**src/rtl/mult_arb_pkg.sv**
```systemverilog
// Shared definitions for the multiplier-sharing arbiter: FSM state codes,
// default sizing constants and the grant index width helper.
package mult_arb_pkg;

  typedef enum logic [1:0] {
    IDLE  = 2'b00,
    ISSUE = 2'b01,
    BUSY  = 2'b10,
    DONE  = 2'b11
  } state_t;

  localparam int DEF_NREQ    = 2;
  localparam int DEF_WIDTH   = 8;
  localparam int DEF_TIMEOUT = 64;

  // Width of a requester index; never narrower than one bit.
  function automatic int gid_width(input int n);
    return (n > 2) ? $clog2(n) : 1;
  endfunction

endpackage

```
**src/rtl/rr_picker.sv**
```systemverilog
// Combinational round-robin picker. Searches last+1, last+2, ... (mod NREQ)
// and returns the first requesting index. Kept generic so other shared
// resource arbiters can reuse it.
module rr_picker #(
  parameter int NREQ = 2,
  parameter int GW   = 1
) (
  input  logic [NREQ-1:0] req,
  input  logic [GW-1:0]   last,
  output logic [GW-1:0]   grant,
  output logic            any_req
);

  // Walk the rotation from farthest to nearest so the nearest hit wins.
  always_comb begin
    grant   = '0;
    any_req = 1'b0;
    for (int k = NREQ; k >= 1; k--) begin
      if (req[(int'(last) + k) % NREQ]) begin
        grant   = GW'((int'(last) + k) % NREQ);
        any_req = 1'b1;
      end
    end
  end

endmodule

```
**src/rtl/mult_share_arbiter.sv**
```systemverilog
// Round-robin arbiter/sequencer sharing one signed shift-add multiplier
// among NREQ requesters. Latches the winner's operands and sign mode,
// pulses m_start, waits for m_valid, captures the product and returns a
// one-cycle ack to the winner.
// Optional build macro: MULT_ARB_TIMEOUT_EN adds a BUSY watchdog that
// aborts after TIMEOUT cycles with result=0 and err=1.
module mult_share_arbiter
  import mult_arb_pkg::*;
#(
  parameter  int NREQ    = DEF_NREQ,
  parameter  int WIDTH   = DEF_WIDTH,
  parameter  int TIMEOUT = DEF_TIMEOUT,
  localparam int GW      = gid_width(NREQ)
) (
  input  logic                  clk,
  input  logic                  reset,
  input  logic [NREQ-1:0]       req,
  input  logic [NREQ*WIDTH-1:0] op_a,
  input  logic [NREQ*WIDTH-1:0] op_b,
  input  logic [NREQ-1:0]       sgn,
  output logic [NREQ-1:0]       ack,
  output logic [2*WIDTH-1:0]    result,
  output logic                  err,
  output logic [GW-1:0]         grant_id,
  output logic                  busy,
  output logic                  m_start,
  output logic                  m_sign,
  output logic [WIDTH-1:0]      m_a,
  output logic [WIDTH-1:0]      m_b,
  input  logic                  m_valid,
  input  logic [2*WIDTH-1:0]    m_product
);

  // Reject configurations the arbiter is not built for.
  if (NREQ < 2 || NREQ > 8 || TIMEOUT < 1) begin : g_bad_cfg
    $error("mult_share_arbiter: NREQ must be 2..8 and TIMEOUT >= 1");
  end

  state_t               state_reg;
  logic [GW-1:0]        last_reg;
  logic [GW-1:0]        grant_reg;
  logic [NREQ-1:0]      ack_reg;
  logic [2*WIDTH-1:0]   result_reg;
  logic                 busy_reg;
  logic                 m_start_reg;
  logic                 m_sign_reg;
  logic [WIDTH-1:0]     m_a_reg;
  logic [WIDTH-1:0]     m_b_reg;

  logic [WIDTH-1:0]     a_slice [NREQ];
  logic [WIDTH-1:0]     b_slice [NREQ];
  logic [NREQ-1:0]      grant_onehot;
  logic [GW-1:0]        pick_id;
  logic                 pick_any;

  // Unpack per-requester operand slices and decode the owner to one-hot.
  for (genvar gi = 0; gi < NREQ; gi++) begin : g_slice
    assign a_slice[gi]      = op_a[gi*WIDTH +: WIDTH];
    assign b_slice[gi]      = op_b[gi*WIDTH +: WIDTH];
    assign grant_onehot[gi] = (grant_reg == GW'(gi));
  end

  rr_picker #(
    .NREQ (NREQ),
    .GW   (GW)
  ) u_picker (
    .req     (req),
    .last    (last_reg),
    .grant   (pick_id),
    .any_req (pick_any)
  );

`ifdef MULT_ARB_TIMEOUT_EN
  localparam int CW = $clog2(TIMEOUT + 1);
  logic [CW-1:0] cnt_reg;
  logic          err_reg;
  logic          timeout_hit;

  // Counter holds BUSY cycles already elapsed, so TIMEOUT-1 marks the last one.
  assign timeout_hit = (cnt_reg == CW'(TIMEOUT - 1));
  assign err         = err_reg;
`else
  assign err = 1'b0;
`endif

  assign ack      = ack_reg;
  assign result   = result_reg;
  assign grant_id = grant_reg;
  assign busy     = busy_reg;
  assign m_start  = m_start_reg;
  assign m_sign   = m_sign_reg;
  assign m_a      = m_a_reg;
  assign m_b      = m_b_reg;

  // Transaction sequencer: grant, issue, wait for product, acknowledge.
  always_ff @(posedge clk or negedge reset) begin
    if (!reset) begin
      state_reg   <= IDLE;
      last_reg    <= GW'(NREQ - 1);
      grant_reg   <= '0;
      ack_reg     <= '0;
      result_reg  <= '0;
      busy_reg    <= 1'b0;
      m_start_reg <= 1'b0;
      m_sign_reg  <= 1'b0;
      m_a_reg     <= '0;
      m_b_reg     <= '0;
`ifdef MULT_ARB_TIMEOUT_EN
      cnt_reg     <= '0;
      err_reg     <= 1'b0;
`endif
    end else begin
      case (state_reg)
        IDLE: begin
          if (pick_any) begin
            grant_reg   <= pick_id;
            last_reg    <= pick_id;
            m_a_reg     <= a_slice[pick_id];
            m_b_reg     <= b_slice[pick_id];
            m_sign_reg  <= sgn[pick_id];
            m_start_reg <= 1'b1;
            busy_reg    <= 1'b1;
            state_reg   <= ISSUE;
          end
        end
        ISSUE: begin
          m_start_reg <= 1'b0;
          state_reg   <= BUSY;
`ifdef MULT_ARB_TIMEOUT_EN
          cnt_reg     <= '0;
`endif
        end
        BUSY: begin
          if (m_valid) begin
            result_reg <= m_product;
            ack_reg    <= grant_onehot;
            state_reg  <= DONE;
          end
`ifdef MULT_ARB_TIMEOUT_EN
          else if (timeout_hit) begin
            result_reg <= '0;
            err_reg    <= 1'b1;
            ack_reg    <= grant_onehot;
            state_reg  <= DONE;
          end else begin
            cnt_reg <= cnt_reg + 1'b1;
          end
`endif
        end
        DONE: begin
          ack_reg   <= '0;
          busy_reg  <= 1'b0;
          state_reg <= IDLE;
`ifdef MULT_ARB_TIMEOUT_EN
          err_reg   <= 1'b0;
`endif
        end
        default: state_reg <= IDLE;
      endcase
    end
  end

endmodule

```
**config.mk**
```make
export PLATFORM = ihp-sg13g2
export DESIGN_NAME = mult_share_arbiter
export DESIGN_NICKNAME = d
export VERILOG_FILES = /design/src/rtl/mult_arb_pkg.sv /design/src/rtl/rr_picker.sv /design/src/rtl/mult_share_arbiter.sv
export SDC_FILE = /design/constraint.sdc
export NUM_CORES = 1
export LEC_CHECK = 0
export ABC_AREA = 1
export ABC_CLOCK_PERIOD_IN_PS = 800
export BUFFER_PORTS_ARGS = -buffer_cell sg13g2_buf_4
export CAP_MARGIN = 20
export CELL_PAD_IN_SITES_DETAIL_PLACEMENT = 0
export CELL_PAD_IN_SITES_GLOBAL_PLACEMENT = 1
export CORE_MARGIN = 25
export CORE_UTILIZATION = 33
export DETAILED_ROUTE_END_ITERATION = 10
export GPL_TIMING_DRIVEN = 1
export PLACE_DENSITY = 0.85
export SYNTH_ARGS = -nofsm -noshare
export SYNTH_HDL_FRONTEND = slang
export SYNTH_SLANG_ARGS = --single-unit
export TNS_END_PERCENT = 30
```
**constraint.sdc**
```tcl
create_clock -name clk -period 0.8 [get_ports clk]
set_input_delay 0 -clock clk [delete_from_list [all_inputs] [get_ports clk]]
set_output_delay 0 -clock clk [all_outputs]
set_load 0.01 [all_outputs]
```
==> results.md, run 1 <==
| Item | This run | Unit |
|:---|:---|:---|
| Post-DR wirelength/cell | 24.1 | um |
| Metal3 Use GR | 0.0812 | - |
| Most common flop cell mapped by yosys | dfrbpq_1 | - |
| Mapped Area | 3570 | um2 |
| Buffers plus inverters on the worst setup path | 2 | - |
| Chip height | 154 | um |
| Kind of cell adding the most delay to the critical path | simple AND/OR/NAND/NOR gates | - |
| Final critical-path setup slack | -0.0609 | ns |
| Yosys warnings | 1 | - |
| DIE WIDTH | 154 | um |
| CTS tree | built | - |
| Worst slew pin tran | 0.233 | ns |
| Maximum clock frequency | 1160 | MHz |
| Peak supply drop | 22.8 | mV |
| Cells after Synth | 216 | - |
| Layout Cells excl Fill | 365 | - |
| DRT antenna net count | 0 | - |
| Largest net degree at the start of global routing | 9 | - |
| Violated checks | setup timing | - |
| Vias in the first global route | 1895 | - |
| Type of the worst setup path | register to register | - |
| Power density of the placed cells | 1540 | nW/um2 |
| Clk Latency, worst-skew pair | 0.23 | ns |
| Global routing usage on Metal2 | 0.128 | - |
| Tapcells | 0 | - |
| Worst hold path class | input pin to register | - |
| Post-synthesis register bit count | 41 | - |
| Cell types occupying the most area after synthesis | dfrbpq_1 56%, nand2_1 9.7%, nand3_1 8.9%, mux2_1 8.1%, inv_1 6.1% | - |
| Power after layout | 0.00861 | W |
| Pins over their fanout limit | 0 | - |
| Total CTS buffers | 9 | - |
| H-tree lvl count | 3 | - |
| Most used cell, CP | nand2_1 | - |
| Setup repair after global routing missed its margin | true | - |
| Top cell type by total area after synthesis | dfrbpq_1 | - |
| Synthesized area per cell | 16.5 | um2 |
| Shortest clock period the worst path allows after layout | 0.861 | ns |
| Wire length of the first global-routing pass | 13100 | um |
| Antenna diodes | 0 | - |
| Area of placed instances | 5050 | um2 |
| Synth Net Count | 271 | - |
| Worst-path cell chain | nor2_2 -> nor2b_2 -> inv_2 -> buf_4 -> nand2_1 -> nand2_1 | - |
| Total number of nets in the final design | 415 | - |
| Clk_skew | 0.00435 | ns |
| Sink Count | 41 | - |
| Inst Count DP | 326 | - |
| Tot GR Track Use | 0.0510 | - |
| CP max stage delay | 0.21 | ns |
| DR vias/cell | 4.75 | - |
| DRT Pass-1 Iters | 4 | - |
| Maximum clock insertion buffer count | 2 | - |
| Headroom to the max-slew limit | 0.907 | - |
| Most frequent cells after synthesis | 48 x nand2_1, 41 x dfrbpq_1, 40 x inv_1 | - |
| WP data arrival | 0.97 | ns |
| Share of synthesized area occupied by flip-flops and latches | 0.562 | - |
| Kind of start point of the critical path | register | - |
| LEAKAGE | 353 | nW |
| Number of flip-flops in the largest register | 16 | - |
| Endpoint kind of the worst setup timing path | register | - |
| Area delta synth->final | 56.6 | % |
| Number of DRC violations after detailed routing | 0 | - |
| Initial core utilization | 0.339 | - |
| XOR/XNOR Fraction of Synth Area | 0 | - |
| First DRT Iteration DRCs | 77 | - |
| Post-route design area | 5600 | um2 |
| Weighted congestion at the end of routability-driven global placement | 0.543 | - |
| Multiplexer fraction of the synthesized cell area | 0.0812 | - |
| Area of the die | 23700 | um2 |
| Critical-path cell with the highest stage delay | nor2b_2 | - |
| Final period utilization | 1.08 | - |
| Final setup violating endpoints | 37 | - |
| Compound-gate portion of the synthesized area | 0.0203 | - |
| Number of fill cells | 612 | - |
| Num ports | 94 | - |
| Critical Path RT | 0.91 | ns |
| Root Buffer | buf_4 | - |
| Core region area | 10500 | um2 |
| Max_cap viols | 0 | - |
| HPWL after detailed placement | 7170 | um |
| Clock-pin slew on the worst setup and hold paths | 0.05 | ns |
| Critical-path maximum fanout | 7 | - |
| Metal4 usage | 0 | - |
| Total detailed-routing wirelength | 8780 | um |
| Overflow left after global routing | 0 | - |
| Most used standard cell by instance count after synthesis | nand2_1 | - |
| FP Rows | 27 | - |
| Buffers added on ports | 92 | - |
| Metal4 wire length | 107 | um |
| Outcome | finished, violations left | - |
| Ratio of cells with drive above 1 in the final layout | 0.370 | - |
| Sum of routed wire segments on Metal2 | 4800 | um |
| Simple-Gate Fraction of Synth Area | 0.230 | - |
| Number of antenna violations at the first check in global routing | 0 | - |
| Setup_tns | -1.02 | ns |
| Distinct cell type count of the synthesized netlist | 17 | - |
| Number of hold-slack violations in the final timing report | 0 | - |
| Share of the synthesized area in the top cell type | 0.562 | - |
| Number of vias after detailed routing | 1732 | - |
| Routed wire length on Metal3 | 3870 | um |
| Max-slew violation total from the final report | 0 | - |
| Grt peak-use layer | Metal2 | - |
| Main combinational cell family by area after synthesis | simple AND/OR/NAND/NOR gates | - |
-- stage by stage --
stage / hold WS [ns] / setup slack (ns) / utilization
2_1_floorplan: 0.0970 / 0.0290 / -
3_3_place_gp: 0.195 / -0.00781 / 0.480
3_5_place_dp: 0.198 / -0.0458 / 0.480
4_1_cts: 0.00154 / -0.0355 / 0.526
5_1_grt: 0.00917 / -0.136 / 0.532
6_report: 0.0151 / -0.0609 / 0.532
-- worst reg2reg max path: cells and delay by family (launching register included) --
| kind | cells | stage delay (ns) |
|---|---|---|
| buf+inv | 2 | 0.18 |
| simple gates | 4 | 0.37 |
| flops | 1 | 0.20 |
-- routing by layer --
metal	up-vias	part of all wire
Metal4	0	0.012
Metal2	725	0.55
Metal5	-	0
Metal3	15	0.44
Metal1	992	-
-- report_power, final --
part / total [W] / internal [W] / switching [W]
combinational: 0.00314 / 0.00188 / 0.00126
sequential: 0.00456 / 0.00419 / 0.000371
clock: 0.000911 / 0.000439 / 0.000472
total: 0.00861 / 0.00650 / 0.00211
-- cells by family after synthesis --
logic type	after synthesis
muxes	16
AOI/OAI and AO/OA	8
buffers and inverters	52
DFF	41
other	1
and+or+nand+nor	98
-- path summary, 6_finish.rpt --
kind | slack, ns | start | endpoint | depth (start not counted)
worst max-delay path | -0.06 | state_reg[0]$_DFFE_PN0P_ | m_b[5]$_DFFE_PN0P_ | 6
worst min-delay path | 0.02 | op_a[7] | m_a[7]$_DFFE_PN0P_ | 5
worst max register to register | -0.06 | state_reg[0]$_DFFE_PN0P_ | m_b[5]$_DFFE_PN0P_ | 6
worst min register to register | 0.29 | ack[0]$_DFFE_PN0P_ | ack[0]$_DFFE_PN0P_ | 2
max in group asynchronous | 0.15 | reset | m_a[7]$_DFFE_PN0P_ | 3
min in group asynchronous | 0.35 | reset | m_b[4]$_DFFE_PN0P_ | 2
-- timing repair --
action / 4_1_cts / 5_1_grt
setup endpoints to repair: 21 / 38
endpoints found under the hold margin: 18 / 1
gates cloned: 0 / 0
hold buffers: 17 / 1
setup buffers: 3 / 4
gates resized for setup: 7 / 5
pin swaps: 0 / 3
-- area by class of cell --
cell class | instances | area (um2) | share of cell area
tie cells | 1 | 7.26 | 0.00130
inverters | 41 | 230 | 0.0412
multi-input cells | 122 | 1190 | 0.213
repair buffers | 144 | 1990 | 0.355
flip-flops and latches | 41 | 2010 | 0.359
clock buffers | 9 | 131 | 0.0233
clock inverters | 7 | 38.1 | 0.00680
-- placed cells by master (no fill, tap or decap) --
cell type / count
buf_4: 106
nand2_1: 47
inv_1: 46
dfrbpq_1: 39
nand3_1: 35
dlygate4sd3_1: 18
buf_1: 18
mux2_1: 16
nand2_2: 11
buf_2: 7
o21ai_1: 5
buf_8: 4
a21oi_1: 3
nor2_2: 2
nor2_1: 2
dfrbpq_2: 2
inv_4: 1
nor2b_2: 1
inv_2: 1
tielo: 1
No activity file was read; power rests on OpenSTA's default activity.
==> inputs of run 2 (changes only) <==
==> constraint.sdc (replaced) <==
create_clock -name clk -period 0.8 [get_ports clk]
set_input_delay 0.16 -clock clk [delete_from_list [all_inputs] [get_ports clk]]
set_output_delay 0.16 -clock clk [all_outputs]
set_load 0.01 [all_outputs]
==> run 2 against run 1 <==
Net effect:
- the run still ends with setup timing unresolved
- highest routed layer unchanged
- largest power group unchanged
- global-route usage about the same
- clock-buffer cell count unchanged
- power increased by 0.30%
- worst setup slack improved by 0.025 ns
- clock skew about the same
- fmax increased by 3.0%
- via count decreased by 5.2%
==> results.md, run 2 (same netlist as run 1, synthesis figures left out) <==
| Item | This run | Unit |
|:---|:---|:---|
| Ratio of cells with drive above 1 in the final layout | 0.402 | - |
| Final setup violating endpoints | 17 | - |
| Metal4 wire length | 19 | um |
| Chip height | 154 | um |
| Maximum clock frequency | 1200 | MHz |
| Weighted congestion at the end of routability-driven global placement | 0.539 | - |
| Worst slew pin tran | 0.148 | ns |
| Buffers added on ports | 92 | - |
| Endpoint kind of the worst setup timing path | register | - |
| LEAKAGE | 365 | nW |
| Clk_skew | 0.00458 | ns |
| First DRT Iteration DRCs | 98 | - |
| Post-route design area | 5340 | um2 |
| Power after layout | 0.00864 | W |
| Area of the die | 23700 | um2 |
| Total CTS buffers | 9 | - |
| DRT antenna net count | 0 | - |
| Headroom to the max-slew limit | 0.941 | - |
| Cts hold-fix bufs | 0 | - |
| Power density of the placed cells | 1620 | nW/um2 |
| Vias in the first global route | 1835 | - |
| WP data arrival | 0.95 | ns |
| Shortest clock period the worst path allows after layout | 0.836 | ns |
| Number of fill cells | 616 | - |
| Kind of cell adding the most delay to the critical path | simple AND/OR/NAND/NOR gates | - |
| CTS tree | built | - |
| Final critical-path setup slack | -0.0358 | ns |
| Num ports | 94 | - |
| Number of antenna violations at the first check in global routing | 0 | - |
| Inst Count DP | 324 | - |
| Number of flip-flops in the largest register | 16 | - |
| Initial core utilization | 0.339 | - |
| DIE WIDTH | 154 | um |
| Layout Cells excl Fill | 348 | - |
| Number of vias after detailed routing | 1642 | - |
| Pins over their fanout limit | 0 | - |
| Most used cells in the layout excluding fill and tap cells | 109 x buf_4, 47 x nand2_1, 46 x inv_1 | - |
| Kind of start point of the critical path | register | - |
| Post-layout util | 0.507 | - |
| Peak supply drop | 60.3 | mV |
| DR vias/cell | 4.72 | - |
| Largest net degree at the start of global routing | 9 | - |
| Wire length of the first global-routing pass | 12900 | um |
| Max_cap viols | 0 | - |
| Worst-path cell chain | nor2_2 -> nor2b_2 -> buf_2 -> buf_1 -> nand3_1 -> nand2_1 | - |
| Clock-pin slew on the worst setup and hold paths | 0.05 | ns |
| Tapcells | 0 | - |
| Max-slew violation total from the final report | 0 | - |
| HPWL after detailed placement | 7270 | um |
| Commonest non-fill, non-tap cell in the layout | buf_4 | - |
| CP max stage delay | 0.20 | ns |
| Critical Path RT | 0.91 | ns |
| Root Buffer | buf_4 | - |
| Tot GR Track Use | 0.0506 | - |
| Sink Count | 41 | - |
| FP Rows | 27 | - |
| Area delta synth->final | 49.5 | % |
| Type of the worst setup path | register to register | - |
| Register-to-register setup slack | -0.04 | ns |
| Sum of routed wire segments on Metal2 | 4820 | um |
| Routed wire length on Metal3 | 3870 | um |
| Final period utilization | 1.04 | - |
| Clk Latency, worst-skew pair | 0.23 | ns |
| Number of hold-slack violations in the final timing report | 0 | - |
| Violated checks | setup timing | - |
| Core region area | 10500 | um2 |
| Overflow left after global routing | 0 | - |
| Total number of nets in the final design | 398 | - |
| Post-DR wirelength/cell | 25.0 | um |
| Setup repair after global routing missed its margin | true | - |
| Maximum clock insertion buffer count | 2 | - |
| H-tree lvl count | 3 | - |
| Outcome | finished, violations left | - |
| Final-layout worst hold slack | 0.121 | ns |
| Antenna diodes | 0 | - |
| Worst hold path class | input pin to register | - |
| Critical-path maximum fanout | 5 | - |
| Critical-path cell with the highest stage delay | dfrbpq_2 | - |
| Number of DRC violations after detailed routing | 0 | - |
| Area of placed instances | 5050 | um2 |
| Buffers plus inverters on the worst setup path | 2 | - |
| DRT Pass-1 Iters | 4 | - |
| Total detailed-routing wirelength | 8720 | um |
==> run 2: where the power goes <==
| group | switching [W] | internal (W) |
|---|---|---|
| combinational | 0.00128 | 0.00188 |
| clock | 0.000478 | 0.000439 |
| sequential | 0.000367 | 0.00418 |
==> run 2: area by class of cell <==
type                            count  area (um2)  share of cell area
Clock buffer                        9         131              0.0244
Clock inverter                      7        38.1             0.00713
Inverter                           41         230              0.0431
Multi-Input combinational cell    122        1200               0.224
Sequential cell                    41        2010               0.377
Tie cell                            1        7.26             0.00136
Timing Repair Buffer              127        1730               0.323
==> run 2: worst reg2reg max path, delay by kind of cell (launching register included) <==
kind	cells	stage delay, ns
buffers and inverters	2	0.19
AND/OR/NAND/NOR	4	0.34
flip-flops	1	0.20
==> run 2: per-stage QoR <==
stage / setup TNS [ns] / worst slack [ns]
CTS: -0.109 / -0.0178
finish: -0.291 / -0.0358
global route: -2.70 / -0.113
detailed placement: -0.292 / -0.0434
floorplan: 0 / 0.0290
global placement: -0.0288 / -0.00939
==> run 2: timing repair <==
item                       in CTS  in global routing
setup buffers                   6                  3
setup endpoints to repair      19                 37
pin swaps                       9                  2
gates resized for setup         9                  7
==> run 2: metal layers <==
layer / global-route usage / share of wire
Metal2: 0.124 / 0.55
Metal3: 0.0829 / 0.44
Metal4: 0 / 0.0022
Metal5: 0 / 0
==> run 2: path summary, 6_finish.rpt <==
check / startpoint / to / cells past startpoint
max reg2reg: state_reg[1]$_DFFE_PN0P_ / m_a[4]$_DFFE_PN0P_ / 6
max in group asynchronous: reset / result[9]$_DFFE_PN0P_ / 2
min: m_product[11] / result[11]$_DFFE_PN0P_ / 2
min reg2reg: busy$_DFFE_PN0P_ / busy$_DFFE_PN0P_ / 2
min in group asynchronous: reset / m_b[0]$_DFFE_PN0P_ / 1
max: state_reg[1]$_DFFE_PN0P_ / m_a[4]$_DFFE_PN0P_ / 6
==> inputs of run 3 (changes only) <==
TNS_END_PERCENT = 100   (was 30)
==> run 3 against run 2 <==
Net effect:
- the flow still finishes with violations (setup timing)
- largest power group unchanged
- via count is 0.73% higher
- clock power hardly changed
- worst setup slack worse by 0.0041 ns
- die area stayed put
==> results.md, run 3 (same netlist as run 1, synthesis figures left out) <==
| Item | This run | Unit |
|:---|:---|:---|
| Outcome | finished, violations left | - |
| Violated checks | setup timing | - |
| Max_cap viols | 0 | - |
| Number of vias after detailed routing | 1654 | - |
| Clk network pwr share | 0.104 | - |
| Core region area | 10500 | um2 |
| Buffers added on ports | 92 | - |
| Critical-path maximum fanout | 5 | - |
| Number of antenna violations at the first check in global routing | 0 | - |
| Power share of the sequential group | 0.517 | - |
| Setup_tns | -0.463 | ns |
| Largest net degree at the start of global routing | 9 | - |
| Worst slew pin tran | 0.149 | ns |
| H-tree lvl count | 3 | - |
| Number of fill cells | 610 | - |
| Peak supply drop | 60.3 | mV |
| Inst Count DP | 324 | - |
| Vias in the first global route | 1835 | - |
| Overflow left after global routing | 0 | - |
| Number of flip-flops in the largest register | 16 | - |
| Number of DRC violations after detailed routing | 0 | - |
| Post-DR wirelength/cell | 25.0 | um |
| Num ports | 94 | - |
| Most used cells in the layout excluding fill and tap cells | 106 x buf_4, 47 x nand2_1, 46 x inv_1 | - |
| Clk Latency, worst-skew pair | 0.23 | ns |
| Kind of start point of the critical path | register | - |
| DIE WIDTH | 154 | um |
| Combinational share of power | 0.379 | - |
| Maximum clock frequency | 1190 | MHz |
| LEAKAGE | 361 | nW |
| Sw frac | 0.245 | - |
| Headroom to the max-slew limit | 0.941 | - |
| DR vias/cell | 4.74 | - |
| Total number of nets in the final design | 399 | - |
| DRT antenna net count | 0 | - |
| Chip height | 154 | um |
| Critical Path RT | 0.91 | ns |
| HPWL after detailed placement | 7270 | um |
| Clock-pin slew on the worst setup and hold paths | 0.05 | ns |
| Layout Cells excl Fill | 349 | - |
| Area of the die | 23700 | um2 |
| Pins over their fanout limit | 0 | - |
| Final critical-path setup slack | -0.0399 | ns |
| Setup repair after global routing missed its margin | true | - |
| Commonest non-fill, non-tap cell in the layout | buf_4 | - |
| CTS tree | built | - |
| Area delta synth->final | 52.3 | % |
| Endpoint kind of the worst setup timing path | register | - |
| Final setup violating endpoints | 21 | - |
| Weighted congestion at the end of routability-driven global placement | 0.539 | - |
| WP data arrival | 0.95 | ns |
| Total detailed-routing wirelength | 8740 | um |
| Root Buffer | buf_4 | - |
| Sink Count | 41 | - |
| Final period utilization | 1.05 | - |
| Initial core utilization | 0.339 | - |
| Tot GR Track Use | 0.0506 | - |
| Int Pwr | 0.00665 | W |
| Antenna diodes | 0 | - |
| Shortest clock period the worst path allows after layout | 0.840 | ns |
| Power after layout | 0.00881 | W |
| Number of hold-slack violations in the final timing report | 0 | - |
| First DRT Iteration DRCs | 82 | - |
| Total CTS buffers | 9 | - |
| Clk_skew | 0.00550 | ns |
| Power dissipated by switching net loads | 0.00216 | W |
| Maximum clock insertion buffer count | 2 | - |
| Max-slew violation total from the final report | 0 | - |
| Wire length of the first global-routing pass | 12900 | um |
| DRT Pass-1 Iters | 4 | - |
| Power density of the placed cells | 1620 | nW/um2 |
| Ratio of cells with drive above 1 in the final layout | 0.410 | - |
| FP Rows | 27 | - |
| Type of the worst setup path | register to register | - |
| Worst-case setup slack after placement | -0.0434 | ns |
| Tapcells | 0 | - |
| Worst hold path class | input pin to register | - |
-- run 3: routing by layer --
| layer | GRT usage | up-vias | wire length, um |
|---|---|---|---|
| Metal4 | 0 | 0 | 33 |
| Metal2 | 0.124 | 685 | 4820 |
| Metal1 | - | 961 | - |
| Metal5 | 0 | - | 0 |
| Metal3 | 0.0829 | 8 | 3880 |
-- run 3: what timing repair did --
item | in CTS | in global routing
hold buffers | 0 | 0
resized for setup | 9 | 15
pin swaps | 9 | 2
endpoints found under the setup margin | 19 | 37
setup buffers | 6 | 6
-- run 3: final timing paths --
path	startpoint	end	slack, ns	cells past startpoint
min in group asynchronous	reset	m_b[0]$_DFFE_PN0P_	0.15	1
worst max-delay path	state_reg[1]$_DFFE_PN0P_	m_a[4]$_DFFE_PN0P_	-0.04	6
worst max register to register	state_reg[1]$_DFFE_PN0P_	m_a[4]$_DFFE_PN0P_	-0.04	6
max in group asynchronous	reset	result[9]$_DFFE_PN0P_	0.45	2
worst min register to register	m_a[7]$_DFFE_PN0P_	m_a[7]$_DFFE_PN0P_	0.30	2
worst min-delay path	m_product[11]	result[11]$_DFFE_PN0P_	0.12	2
-- run 3: power groups by stage --
stage	Sequential, W	Clock [W]	Combinational (W)
floorplan	0.00469	0	0.00114
global placement	0.00457	0	0.00300
detailed placement	0.00459	0	0.00304
CTS	0.00458	0.000949	0.00316
global route	0.00465	0.00103	0.00366
finish	0.00455	0.000919	0.00334
-- run 3: layout make-up --
class / count / area [um2] / share of cell area
Sequential cell: 41 / 2010 / 0.370
Timing Repair Buffer: 128 / 1820 / 0.335
Multi-Input combinational cell: 122 / 1200 / 0.221
Inverter: 41 / 230 / 0.0423
Clock buffer: 9 / 131 / 0.0240
Clock inverter: 7 / 38.1 / 0.00700
Tie cell: 1 / 7.26 / 0.00133
-- run 3: worst max-delay path: stages, from the launching register on --
cell	delay, ns
dfrbpq_2	0.20
nor2_2	0.06
nor2b_2	0.16
buf_2	0.12
buf_1	0.07
nand3_1	0.08
nand2_1	0.04
-- run 3: through the flow --
step,hold WS (ns),instance area (um2),utilization
after floorplan,0.257,3570,-
after global placement,0.282,5050,0.479
after detailed placement,0.285,5050,0.479
after CTS,0.107,5300,0.503
after global routing,0.0843,5450,0.517
final,0.121,5450,0.517
